===== config.mk =====
export PLATFORM = asap7
export DESIGN_NAME = fetch_stage_flat
export DESIGN_NICKNAME = d
export VERILOG_FILES = /design/src/rtl/fetch_stage_if.sv /design/src/rtl/fetch_stage.sv /design/src/flat_wrapper.sv
export SDC_FILE = /design/constraint.sdc
export NUM_CORES = 1
export LEC_CHECK = 0
export ABC_AREA = 1
export BUFFER_PORTS_ARGS = -buffer_cell BUFx2_ASAP7_75t_R
export CORE_ASPECT_RATIO = 1.5
export CORE_MARGIN = 1
export CORE_UTILIZATION = 58
export CORNER = WC
export CTS_CLUSTER_SIZE = 25
export DETAILED_ROUTE_END_ITERATION = 8
export GPL_TIMING_DRIVEN = 0
export PLACE_DENSITY = 0.85
export RECOVER_POWER = 25
export SKIP_LAST_GASP = 1
export SLEW_MARGIN = 30
export SYNTH_ARGS = -nofsm -noshare
export SYNTH_HDL_FRONTEND = slang
export SYNTH_SLANG_ARGS = --single-unit

===== constraint.sdc =====
# times in ps, capacitances in fF
create_clock -name clk -period 580 [get_ports clk]
set_input_delay 116 -clock clk [delete_from_list [all_inputs] [get_ports clk]]
set_output_delay 116 -clock clk [all_outputs]
set_load 5 [all_outputs]

===== src/rtl/fetch_stage_if.sv =====
// Instruction-memory bus between the fetch stage and instruction memory.
//   imem_req   : fetch request, held until imem_ready
//   imem_addr  : byte address of the requested word, held until imem_ready
//   imem_ready : response strobe; imem_rdata is valid when high together with imem_req
//   imem_rdata : instruction word
// master = fetch side, slave = memory side.
interface fetch_stage_if;
  logic        imem_req;
  logic [31:0] imem_addr;
  logic        imem_ready;
  logic [31:0] imem_rdata;

  modport master (
    output imem_req,
    output imem_addr,
    input  imem_ready,
    input  imem_rdata
  );

  modport slave (
    input  imem_req,
    input  imem_addr,
    output imem_ready,
    output imem_rdata
  );
endinterface


===== src/rtl/fetch_stage.sv =====
// Instruction-fetch stage feeding decode.
// Holds the PC, issues word fetches over the imem bus, and presents each fetched
// instruction in a registered slot {instruction, pc_out, DecodeEnable}. A one-entry skid
// buffer absorbs a response that lands while decode is stalled. Redirects flush the slot
// and skid and restart fetch at redirect_pc; halt stops fetching until reset.
// Ports:
//   clk, reset            : clock and synchronous active-high reset
//   imem                  : instruction-memory bus (master side)
//   instruction, pc_out   : presented instruction and its address (registered)
//   DecodeEnable          : presented instruction valid (registered)
//   decode_stall          : decode cannot accept; hold the slot
//   redirect, redirect_pc : control-flow change and its target
//   halt, halted          : stop request and halted status
module fetch_stage #(
  parameter logic [31:0] RESET_PC = 32'h0000_0000,
  parameter int unsigned PC_STEP  = 4
) (
  input  logic                clk,
  input  logic                reset,
  fetch_stage_if.master       imem,
  output logic [31:0]         instruction,
  output logic                DecodeEnable,
  output logic [31:0]         pc_out,
  input  logic                decode_stall,
  input  logic                redirect,
  input  logic [31:0]         redirect_pc,
  input  logic                halt,
  output logic                halted
);

  localparam logic [1:0] StIdle = 2'd0;
  localparam logic [1:0] StReq  = 2'd1;
  localparam logic [1:0] StSkid = 2'd2;
  localparam logic [1:0] StHalt = 2'd3;

  logic [1:0]  state_q, state_d;
  logic [31:0] pc_q, pc_d;
  logic [31:0] instr_q, instr_d;
  logic [31:0] pc_out_q, pc_out_d;
  logic        dec_en_q, dec_en_d;
  logic        skid_valid_q, skid_valid_d;
  logic [31:0] skid_instr_q, skid_instr_d;
  logic [31:0] skid_pc_q, skid_pc_d;
  logic        drop_q, drop_d;           // outstanding response must be discarded
  logic [31:0] drop_addr_q, drop_addr_d; // address still shown on the bus while dropping
  logic        halt_pend_q, halt_pend_d; // halt seen mid-handshake

  logic consume;

  always_comb begin
    state_d      = state_q;
    pc_d         = pc_q;
    instr_d      = instr_q;
    pc_out_d     = pc_out_q;
    dec_en_d     = dec_en_q;
    skid_valid_d = skid_valid_q;
    skid_instr_d = skid_instr_q;
    skid_pc_d    = skid_pc_q;
    drop_d       = drop_q;
    drop_addr_d  = drop_addr_q;
    halt_pend_d  = halt_pend_q;

    consume = dec_en_q & ~decode_stall;
    if (consume) dec_en_d = 1'b0;

    case (state_q)
      StIdle: begin
        // Skid is always empty here, so can_issue reduces to no halt and no held slot.
        if (halt) begin
          state_d = StHalt;
        end else if (redirect) begin
          dec_en_d     = 1'b0;
          skid_valid_d = 1'b0;
          pc_d         = redirect_pc;
        end else if (!(dec_en_q && decode_stall)) begin
          state_d = StReq;
        end
      end

      StReq: begin
        halt_pend_d = halt_pend_q | halt;
        if (redirect) begin
          dec_en_d     = 1'b0;
          skid_valid_d = 1'b0;
          pc_d         = redirect_pc;
        end
        if (imem.imem_ready) begin
          drop_d = 1'b0;
          if (halt_pend_d) begin
            halt_pend_d = 1'b0;
            state_d     = StHalt;
          end else if (redirect || drop_q) begin
            // Response belongs to the old path; slot was flushed so fetch can go on.
            state_d = StReq;
          end else begin
            pc_d = pc_q + PC_STEP;
            if (!dec_en_q || consume) begin
              instr_d  = imem.imem_rdata;
              pc_out_d = pc_q;
              dec_en_d = 1'b1;
              state_d  = decode_stall ? StIdle : StReq;
            end else begin
              skid_instr_d = imem.imem_rdata;
              skid_pc_d    = pc_q;
              skid_valid_d = 1'b1;
              state_d      = StSkid;
            end
          end
        end else if (redirect) begin
          // Keep the bus stable on the old address until its response retires.
          if (!drop_q) drop_addr_d = pc_q;
          drop_d = 1'b1;
        end
      end

      StSkid: begin
        if (halt) begin
          skid_valid_d = 1'b0;
          state_d      = StHalt;
        end else if (redirect) begin
          dec_en_d     = 1'b0;
          skid_valid_d = 1'b0;
          pc_d         = redirect_pc;
          state_d      = StIdle;
        end else if (consume) begin
          instr_d      = skid_instr_q;
          pc_out_d     = skid_pc_q;
          dec_en_d     = 1'b1;
          skid_valid_d = 1'b0;
          state_d      = StIdle;
        end
      end

      default: ; // StHalt: absorbing, only the slot drains
    endcase
  end

  always_ff @(posedge clk) begin
    if (reset) begin
      state_q      <= StIdle;
      pc_q         <= RESET_PC;
      instr_q      <= '0;
      pc_out_q     <= '0;
      dec_en_q     <= 1'b0;
      skid_valid_q <= 1'b0;
      skid_instr_q <= '0;
      skid_pc_q    <= '0;
      drop_q       <= 1'b0;
      drop_addr_q  <= '0;
      halt_pend_q  <= 1'b0;
    end else begin
      state_q      <= state_d;
      pc_q         <= pc_d;
      instr_q      <= instr_d;
      pc_out_q     <= pc_out_d;
      dec_en_q     <= dec_en_d;
      skid_valid_q <= skid_valid_d;
      skid_instr_q <= skid_instr_d;
      skid_pc_q    <= skid_pc_d;
      drop_q       <= drop_d;
      drop_addr_q  <= drop_addr_d;
      halt_pend_q  <= halt_pend_d;
    end
  end

  assign imem.imem_req  = (state_q == StReq);
  assign imem.imem_addr = drop_q ? drop_addr_q : pc_q;
  assign instruction    = instr_q;
  assign DecodeEnable   = dec_en_q;
  assign pc_out         = pc_out_q;
  assign halted         = (state_q == StHalt);

endmodule

===== src/flat_wrapper.sv =====
// flat-port wrapper written by rule: the top's interface ports become plain ports
module fetch_stage_flat 
#(
  parameter logic [31:0] RESET_PC = 32'h0000_0000,
  parameter int unsigned PC_STEP  = 4
)
  (clk, reset, instruction, DecodeEnable, pc_out, decode_stall, redirect, redirect_pc, halt, halted, imem_imem_req, imem_imem_addr, imem_imem_ready, imem_imem_rdata);
  fetch_stage_if imem_i ();
  input  logic clk;
  input  logic reset;
  output logic [31:0] instruction;
  output logic DecodeEnable;
  output logic [31:0] pc_out;
  input  logic decode_stall;
  input  logic redirect;
  input  logic [31:0] redirect_pc;
  input  logic halt;
  output logic halted;
  output wire logic [$bits(imem_i.imem_req)-1:0] imem_imem_req;
  output wire logic [$bits(imem_i.imem_addr)-1:0] imem_imem_addr;
  input wire logic [$bits(imem_i.imem_ready)-1:0] imem_imem_ready;
  input wire logic [$bits(imem_i.imem_rdata)-1:0] imem_imem_rdata;
  assign imem_imem_req = imem_i.imem_req;
  assign imem_imem_addr = imem_i.imem_addr;
  assign imem_i.imem_ready = imem_imem_ready;
  assign imem_i.imem_rdata = imem_imem_rdata;
  fetch_stage #(.RESET_PC(RESET_PC), .PC_STEP(PC_STEP)) u_core (.clk(clk), .reset(reset), .imem(imem_i), .instruction(instruction), .DecodeEnable(DecodeEnable), .pc_out(pc_out), .decode_stall(decode_stall), .redirect(redirect), .redirect_pc(redirect_pc), .halt(halt), .halted(halted));
endmodule

After elaboration in Yosys (flattened, before gate mapping)
Index checks and enable logic that the tools add are counted.
{ "totals": {"output_inout_bits": 99, "input_bits": 70, "reg_bits": 197, "elab_cells": 97} }
{ "classes": {"reduce_logical": 16, "bitwise": 7, "add_sub_neg": 1, "eq_ne": 14, "mux": 49} }
{ "op_table": {"columns": ["operator", "n"], "rows": [
  ["$mux W32", 20],
  ["$pmux W32 S2", 3],
  ["$add A32 B3 Y32 const B", 1],
  ["$mux W2", 10],
  ["$mux W1", 14],
  ["$ne A2 B2 Y1 const B", 5],
  ["$reduce_and A5 Y1", 2],
  ["$reduce_and A8 Y1", 1],
  ["$ne A2 B1 Y1 const B", 3],
  ["$ne A3 B3 Y1 const B", 2],
  ["$pmux W2 S3", 1],
  ["$reduce_bool A2 Y1", 3],
  ["$not A1 Y1", 5],
  ["$eq A2 B2 Y1 const B", 2],
  ["$ne A4 B3 Y1 const B", 1],
  ["$reduce_and A2 Y1", 2],
  ["$pmux W1 S3", 1],
  ["$reduce_and A3 Y1", 1],
  ["$reduce_bool A3 Y1", 1],
  ["$eq A2 B1 Y1 const B", 1],
  ["$logic_not A2 Y1", 1],
  ["$logic_or A1 B1 Y1", 2],
  ["$reduce_or A2 Y1", 1],
  ["$and A1 B1 Y1", 1],
  ["other kinds (3)", 3]
]} }

Logic depth before layout (Yosys ltp)
Gate-level depths: netlist of run 1.
{ "depth": {"ltp_word": 9, "mapped_depth": 10, "mapped_depth_nobuf": 9} }

Worst setup path before layout of run 1
Ideal clock, no wire load.
{ "synth_path": {"kind": "in2reg", "start": "input redirect", "end": "register u_core.skid_instr_q[23]", "required_time_ps": 551.9, "setup_time_ps": 28.1, "arrival_time_ps": 410.6, "setup_slack_ps": 141.3, "path_stages": 9, "path_buffers": 4, "path_cell_list": "BUFx6f NOR2x2 BUFx6f AND2x2 AND3x4 BUFx4f BUFx3 AO21x1 AND2x2"} }
{ "synth_between": {"elab_chain_cells": 3} }
{ "synth_rtl": {"columns": ["item", "line", "rtl"], "rows": [
  ["start, declared", "flat_wrapper.sv:15", "input logic redirect;"],
  ["$logic_or A1 B1 Y1", "fetch_stage.sv:92", "end else if (redirect || drop_q) begin"],
  ["$not A1 Y1 (no line)", null, null],
  ["$reduce_and A5 Y1 (no line)", null, null],
  ["end signal, assigned", "fetch_stage.sv:158", "skid_instr_q <= skid_instr_d;"],
  ["end, declared", "fetch_stage.sv:42", "logic [31:0] skid_instr_q, skid_instr_d;"]
]} }
Every way passes these cells.
A chain may end at the register's enable or synchronous reset.

Worst setup path in the final report of run 1
{ "layout_path": {"start": "register u_core.drop_q", "end": "output imem_imem_addr[19]"} }
{ "layout_between": {"elab_chain_cells": 1} }
{ "layout_rtl": {"columns": ["item", "line", "rtl"], "rows": [
  ["start, declared", "fetch_stage.sv:44", "logic drop_q, drop_d;"],
  ["start signal, assigned", "fetch_stage.sv:160", "drop_q <= drop_d;"],
  ["$mux W32", null, null],
  ["end, declared", "flat_wrapper.sv:20", "output wire logic [$bits(imem_i.imem_addr)-1:0] imem_imem_addr;"]
]} }
Every way passes these cells.

==> results.py, run 1 <==
metrics = {
    "place": {
        "gpl.final_weighted_congestion": 0.594,
        "dp_slack_ps": 80.8,
        "io_buffers": 166,
        "dp_cells": 1658,
        "dp.final_hpwl_um": 2850,
    },
    "global_routing": {
        "grt_pass1_vias": 11162,
        "use_m3": 0.288,
        "grt.overflow.total": 0,
        "m4_usage": 0.0317,
        "grt_max_degree": 17,
        "grt_first_pass_wirelength_um": 5480,
        "busiest_layer": "M3",
        "track_usage": 0.123,
        "grt_use_m2": 0.236,
    },
    "clocking": {
        "h-tree-depth": 4,
        "clk_pin_slew_ps": 26,
        "holdBufCountCts": 0,
        "cts_buffer_depth": 2,
        "cts_setup_buffers": 0,
        "cts_root_buf": "BUFx4",
        "numCtsBuffers": 17,
        "cts_sinks": 197,
        "cts_tree": "built",
        "clkLatencyLatePin_ps": 130,
    },
    "logic_synthesis": {
        "syn-num-nets": 1412,
        "synthCells": 1342,
        "ys.flop_type": "DFFHQNx1",
        "yosysUniqueCellTypes": 34,
        "async_reset_ff_frac": 0,
        "synth_warnings": 1,
        "syn_area_um2": 161,
        "syn_avg_cell_area_um2": 0.120,
        "ys_seq_area_frac": 0.358,
        "ys_seq_elements": 197,
    },
    "drt": {
        "wl_m2_um": 1120,
        "m3_length_um": 1930,
        "vias_per_cell": 6.83,
        "drt_pass1_iterations": 4,
        "num_vias": 11516,
        "wl_m4_um": 323,
        "ant_nets": 0,
        "drt-total-wl_um": 3500,
        "drt_iter0_drc": 157,
        "drc": 0,
        "wire_per_inst_um": 2.07,
    },
    "worst_hold_path": {
        "whs_path_depth": 3,
        "hp-class": "in2reg",
        "hold_path_startpoint": "redirect_pc[4]",
        "whs_endpoint": "u_core.pc_q[4]",
    },
    "cells_and_area": {
        "diodes": 0,
        "syn_to_final_growth_pct": 13.3,
        "fin_nets": 1597,
        "layout_commonest_cell": "BUFx2",
        "layout_common_cells": "257 x BUFx2, 226 x NOR2x1, 208 x AO21x1",
        "stdcell_count": 1687,
        "fill_cells": 1534,
        "layout-drive-gt1-share": 0.346,
        "finish.utilization": 0.663,
    },
    "sta": {
        "tightest_slew_ps": 131,
        "min_period_ps": 554,
        "finalHoldViolCount": 0,
        "whs_ps": 16.0,
        "finalMaxSlewViolations": 0,
        "relSlewSlack": 0.589,
        "finalClockSkew_ps": 8.41,
        "setup_viol": 0,
        "fmax_ghz": 1.80,
        "fin_crit_sh": 0.956,
        "setup_ws_ps": 25.6,
        "rsz0062_at_grt": "false",
    },
    "floorplan": {
        "core_um2": 274,
        "start_util": 0.585,
        "fp-row-count": 75,
        "die_y_um": 22.4,
        "io_pins": 169,
        "dieWidth_um": 15.6,
        "dieArea_um2": 349,
    },
    "worst_setup_path": {
        "timing.rr.start": "u_core.state_q[0]",
        "end_kind": "output port",
        "cp.arrival_ps": 438,
        "r2r_setup_slack_ps": 32,
        "required_ps": 464,
        "worstSetupPathType": "reg2out",
        "rr_endpoint": "u_core.pc_q[16]",
        "path_max_fanout": 10,
        "crit_path_start_kind": "register",
        "reg2reg_depth": 10,
    },
    "run_status": {
        "status": "complete, no violations",
    },
    "power": {
        "leakage_uw": 2.57,
        "p_total_uw": 823,
        "power.density_mw_per_mm2": 4520,
        "vdd_ir_drop_max_uv": 1670,
    },
    "job": {
        "maxCapViolations": 0,
    },
}
==> metal layers <==
metal | vias up | share of wire
M6 | 0 | 0
M5 | 2 | 0.037
M4 | 107 | 0.092
M3 | 625 | 0.55
M1 | 4693 | -
M7 | - | 0
M2 | 6089 | 0.32
==> critical path, stage by stage (launching register included) <==
cell and delay, ps:
DFFHQNx1 83, BUFx3 53, BUFx4f 53, NOR2x1 26, AO21x1 43, BUFx2 47
==> state kept, by name (all words and copies together), names as in the netlist <==
name and cells:
u_core.DecodeEnable 1, u_core.drop_addr_q 32, u_core.drop_q 1, u_core.halt_pend_q 1
u_core.instruction 32, u_core.pc_out 32, u_core.pc_q 32, u_core.skid_instr_q 32
u_core.skid_pc_q 32, u_core.state_q 2
==> layout make-up <==
type	count	area, um2	area share
Timing Repair Buffer	166	12.1	0.0665
Sequential cell	197	57.4	0.316
Inverter	126	5.55	0.0305
Buffer	126	11.3	0.0618
Multi-Input combinational cell	893	86.1	0.473
Tap cell	150	4.37	0.0240
Clock buffer	29	5.26	0.0289
==> logic make-up (layout without fill, tap and decap cells) <==
| kind of cell | Yosys count | count (layout) | synth area share |
|---|---|---|---|
| DFF | 197 | 197 | 0.358 |
| and+or+nand+nor | 427 | 427 | 0.239 |
| AOI/OAI and AO/OA | 460 | 460 | 0.292 |
| xor gates and xnor gates | 6 | 6 | 0.00599 |
| buffers and inverters | 252 | 447 | 0.105 |
==> cells in the mapped netlist (all sizes together) (6+ instances only) <==
library cell,number,share of area
AND2,80,0.044
AND3,9,0.0056
AO21,208,0.11
AOI21,107,0.078
BUF,126,0.070
DFFHQN,197,0.36
INV,126,0.035
NAND2,89,0.050
NOR2,229,0.13
OA21,84,0.053
OA211,32,0.023
OAI21,17,0.012
OR3,11,0.0060
XOR2,6,0.0060
==> worst max-delay path by stage <==
stage               depth (start not counted)           from                       to  slack (ps)
floorplan                                   9       redirect  u_core.skid_instr_q[23]         141
global placement                           10           halt          u_core.pc_q[16]          82
detailed placement                         10           halt          u_core.pc_q[16]          81
CTS                                         5  u_core.drop_q       imem_imem_addr[19]          -1
global route                                5  u_core.drop_q       imem_imem_addr[19]           4
finish                                      5  u_core.drop_q       imem_imem_addr[19]          26
==> metrics by stage <==
step | area [um2] | setup TNS (ps)
detailed placement | 177 | 0
CTS | 182 | -1.99
finish | 182 | 0
floorplan | 161 | 0
global route | 182 | 0
global placement | 177 | 0
==> timing repair <==
action,in CTS,in global routing
gates cloned,0,0
resized for setup,3,4
setup endpoints to repair,28,28
==> power breakdown <==
part | internal, uW | switching (uW) | total, uW
Combinational | 82.1 | 122 | 206
Sequential | 349 | 16.7 | 367
Clock | 144 | 107 | 250
Total | 575 | 245 | 823
(Power assumes the default switching activity.)
==> run 2: changes to the inputs <==
--- a/config.mk
+++ b/config.mk
@@ -7,14 +7,16 @@
 export LEC_CHECK = 0
 export ABC_AREA = 1
 export BUFFER_PORTS_ARGS = -buffer_cell BUFx2_ASAP7_75t_R
+export CELL_PAD_IN_SITES_DETAIL_PLACEMENT = 0
+export CELL_PAD_IN_SITES_GLOBAL_PLACEMENT = 2
 export CORE_ASPECT_RATIO = 1.5
 export CORE_MARGIN = 1
-export CORE_UTILIZATION = 58
+export CORE_UTILIZATION = 37
 export CORNER = WC
 export CTS_CLUSTER_SIZE = 25
 export DETAILED_ROUTE_END_ITERATION = 8
 export GPL_TIMING_DRIVEN = 0
-export PLACE_DENSITY = 0.85
+export PLACE_DENSITY = 0.84
 export RECOVER_POWER = 25
 export SKIP_LAST_GASP = 1
 export SLEW_MARGIN = 30
==> run 2 against run 1 <==
  * Final cell count rose by 2.3%
  * Die area increased by 50%
  * Global-route usage fell by 3.2 points
  * Worst setup slack worse by 9.3 ps
  * Via count shrank 0.50%
  * Core utilization down 23 points
  * Critical path depth unchanged
  * Register-to-register slack improved by 41 ps
==> results.py, run 2 (same netlist as run 1, synthesis figures left out) <==
metrics = {
    "power": {
        "vdd_ir_drop_max_uv": 2390,
        "leakage_uw": 2.65,
        "seqPwrFrac": 0.395,
        "p_sw_uw": 267,
        "p_clk_frac": 0.381,
        "intPower_uw": 661,
        "swShare": 0.287,
        "p_comb_frac": 0.224,
        "power.density_mw_per_mm2": 5000,
    },
    "worst_setup_path": {
        "startpoint": "u_core.drop_q",
        "r2r_setup_slack_ps": 73,
        "timing.rr.start": "u_core.state_q[0]",
        "worstSetupPathType": "reg2out",
        "end_kind": "output port",
        "crit_path_start_kind": "register",
        "required_ps": 464,
        "setup.worst_path.end": "imem_imem_addr[13]",
        "path_max_fanout": 10,
        "cp.arrival_ps": 448,
        "rr_endpoint": "u_core.pc_q[19]",
        "reg2reg_depth": 9,
    },
    "cells_and_area": {
        "design_area_um2": 186,
        "fill_cells": 2373,
        "multi_input_area_um2": 86.2,
        "layout-drive-gt1-share": 0.347,
        "layout_commonest_cell": "BUFx2",
        "layout_common_cells": "255 x BUFx2, 226 x NOR2x1, 208 x AO21x1",
        "syn_to_final_growth_pct": 15.9,
        "fin_nets": 1597,
        "seqCellArea_um2": 57.4,
        "diodes": 0,
    },
    "clocking": {
        "cts_setup_buffers": 0,
        "cts_buffer_depth": 2,
        "cts_root_buf": "BUFx8",
        "clk_pin_slew_ps": 22,
        "clkLatencyLatePin_ps": 117,
        "h-tree-depth": 4,
        "cts_tree": "built",
        "numCtsBuffers": 17,
        "cts_sinks": 197,
    },
    "floorplan": {
        "dieArea_um2": 523,
        "dieWidth_um": 19.0,
        "fp-row-count": 94,
        "core_um2": 430,
        "io_pins": 169,
        "start_util": 0.373,
        "die_y_um": 27.5,
    },
    "drt": {
        "drt_pass1_iterations": 4,
        "wire_per_inst_um": 2.30,
        "drc": 0,
        "drt-total-wl_um": 3970,
        "num_vias": 11458,
        "vias_per_cell": 6.64,
        "ant_nets": 0,
        "drt_iter0_drc": 150,
    },
    "sta": {
        "relSlewSlack": 0.608,
        "setup_ws_ps": 16.3,
        "rsz0062_at_grt": "true",
        "tightest_slew_ps": 125,
        "setup_viol": 0,
        "finalHoldViolCount": 0,
        "whs_ps": 32.1,
        "min_period_ps": 564,
        "fin_crit_sh": 0.972,
        "finalClockSkew_ps": 9.54,
        "fin_tns_setup_ps": 0,
        "finalMaxSlewViolations": 0,
        "fmax_ghz": 1.77,
    },
    "place": {
        "io_buffers": 166,
        "dp.final_hpwl_um": 3180,
        "placed_cell_area_um2": 178,
        "gpl.final_weighted_congestion": 0.563,
        "dp_slack_ps": 63.5,
    },
    "run_status": {
        "status": "complete, no violations",
    },
    "global_routing": {
        "track_usage": 0.0915,
        "grt_pass1_vias": 10694,
        "grt_max_degree": 17,
        "grt.overflow.total": 0,
        "grt_first_pass_wirelength_um": 5940,
    },
    "job": {
        "maxCapViolations": 0,
    },
    "worst_hold_path": {
        "hp-class": "in2reg",
    },
}
[run 2: cell types whose count changed in the layout (fill, tap and decap cells not counted), moves of 2 or more]
cell / before / now
INVx3: 0 / 2
BUFx2: 257 / 255
BUFx4f: 7 / 5
BUFx10: 20 / 2
BUFx16f: 0 / 16
BUFx24: 1 / 4
[run 2: area by class of cell]
class / count / share of cell area
Sequential cell: 197 / 0.308
Clock buffer: 27 / 0.0421
Buffer: 126 / 0.0612
Multi-Input combinational cell: 893 / 0.463
Clock inverter: 2 / 0.00102
Tap cell: 188 / 0.0294
Timing Repair Buffer: 166 / 0.0650
Inverter: 126 / 0.0299
[run 2: worst min-delay path by stage]
stage	to	slack [ps]	start	depth (start not counted)
5_1_grt	u_core.pc_q[6]	29	redirect_pc[6]	3
2_1_floorplan	u_core.instruction[0]	99	u_core.instruction[0]	2
4_1_cts	u_core.pc_q[15]	29	redirect_pc[15]	3
3_5_place_dp	u_core.pc_out[28]	102	u_core.pc_out[28]	2
3_3_place_gp	u_core.instruction[13]	102	u_core.instruction[13]	2
6_report	u_core.pc_q[6]	32	redirect_pc[6]	3
[run 2: per-stage QoR]
step                total power, uW  instances   util
CTS                             938       1725  0.433
global route                    955       1725  0.433
floorplan                       538       1342      -
detailed placement              588       1696  0.414
global placement                588       1696  0.414
finish                          930       1725  0.433
[run 2: worst max-delay path, stage by stage (launching register included)]
cell and delay (ps):
DFFHQNx1 80, BUFx2 64, BUFx3 65, NOR2x1 28
AO21x1 45, BUFx2 47
[run 2: layer usage]
metal	up-vias	track usage	routed length, um
M7	-	0	0
M6	0	0	0
M5	0	0.0205	85
M4	80	0.0243	270
M3	473	0.205	2090
M2	6212	0.192	1520
M1	4693	-	-
[run 2: power groups by stage]
| stage | clock network, uW | registers [uW] | logic [uW] |
|---|---|---|---|
| floorplan | 0 | 376 | 162 |
| global placement | 0 | 378 | 210 |
| detailed placement | 0 | 378 | 210 |
| CTS | 359 | 368 | 211 |
| global route | 368 | 369 | 219 |
| finish | 354 | 368 | 208 |
[run 2: timing repair]
item / CTS / global route
pin swaps: 0 / 0
gates resized for setup: 3 / 2
endpoints found under the setup margin: 22 / 11
hold buffers: 0 / 0
gates cloned: 0 / 0
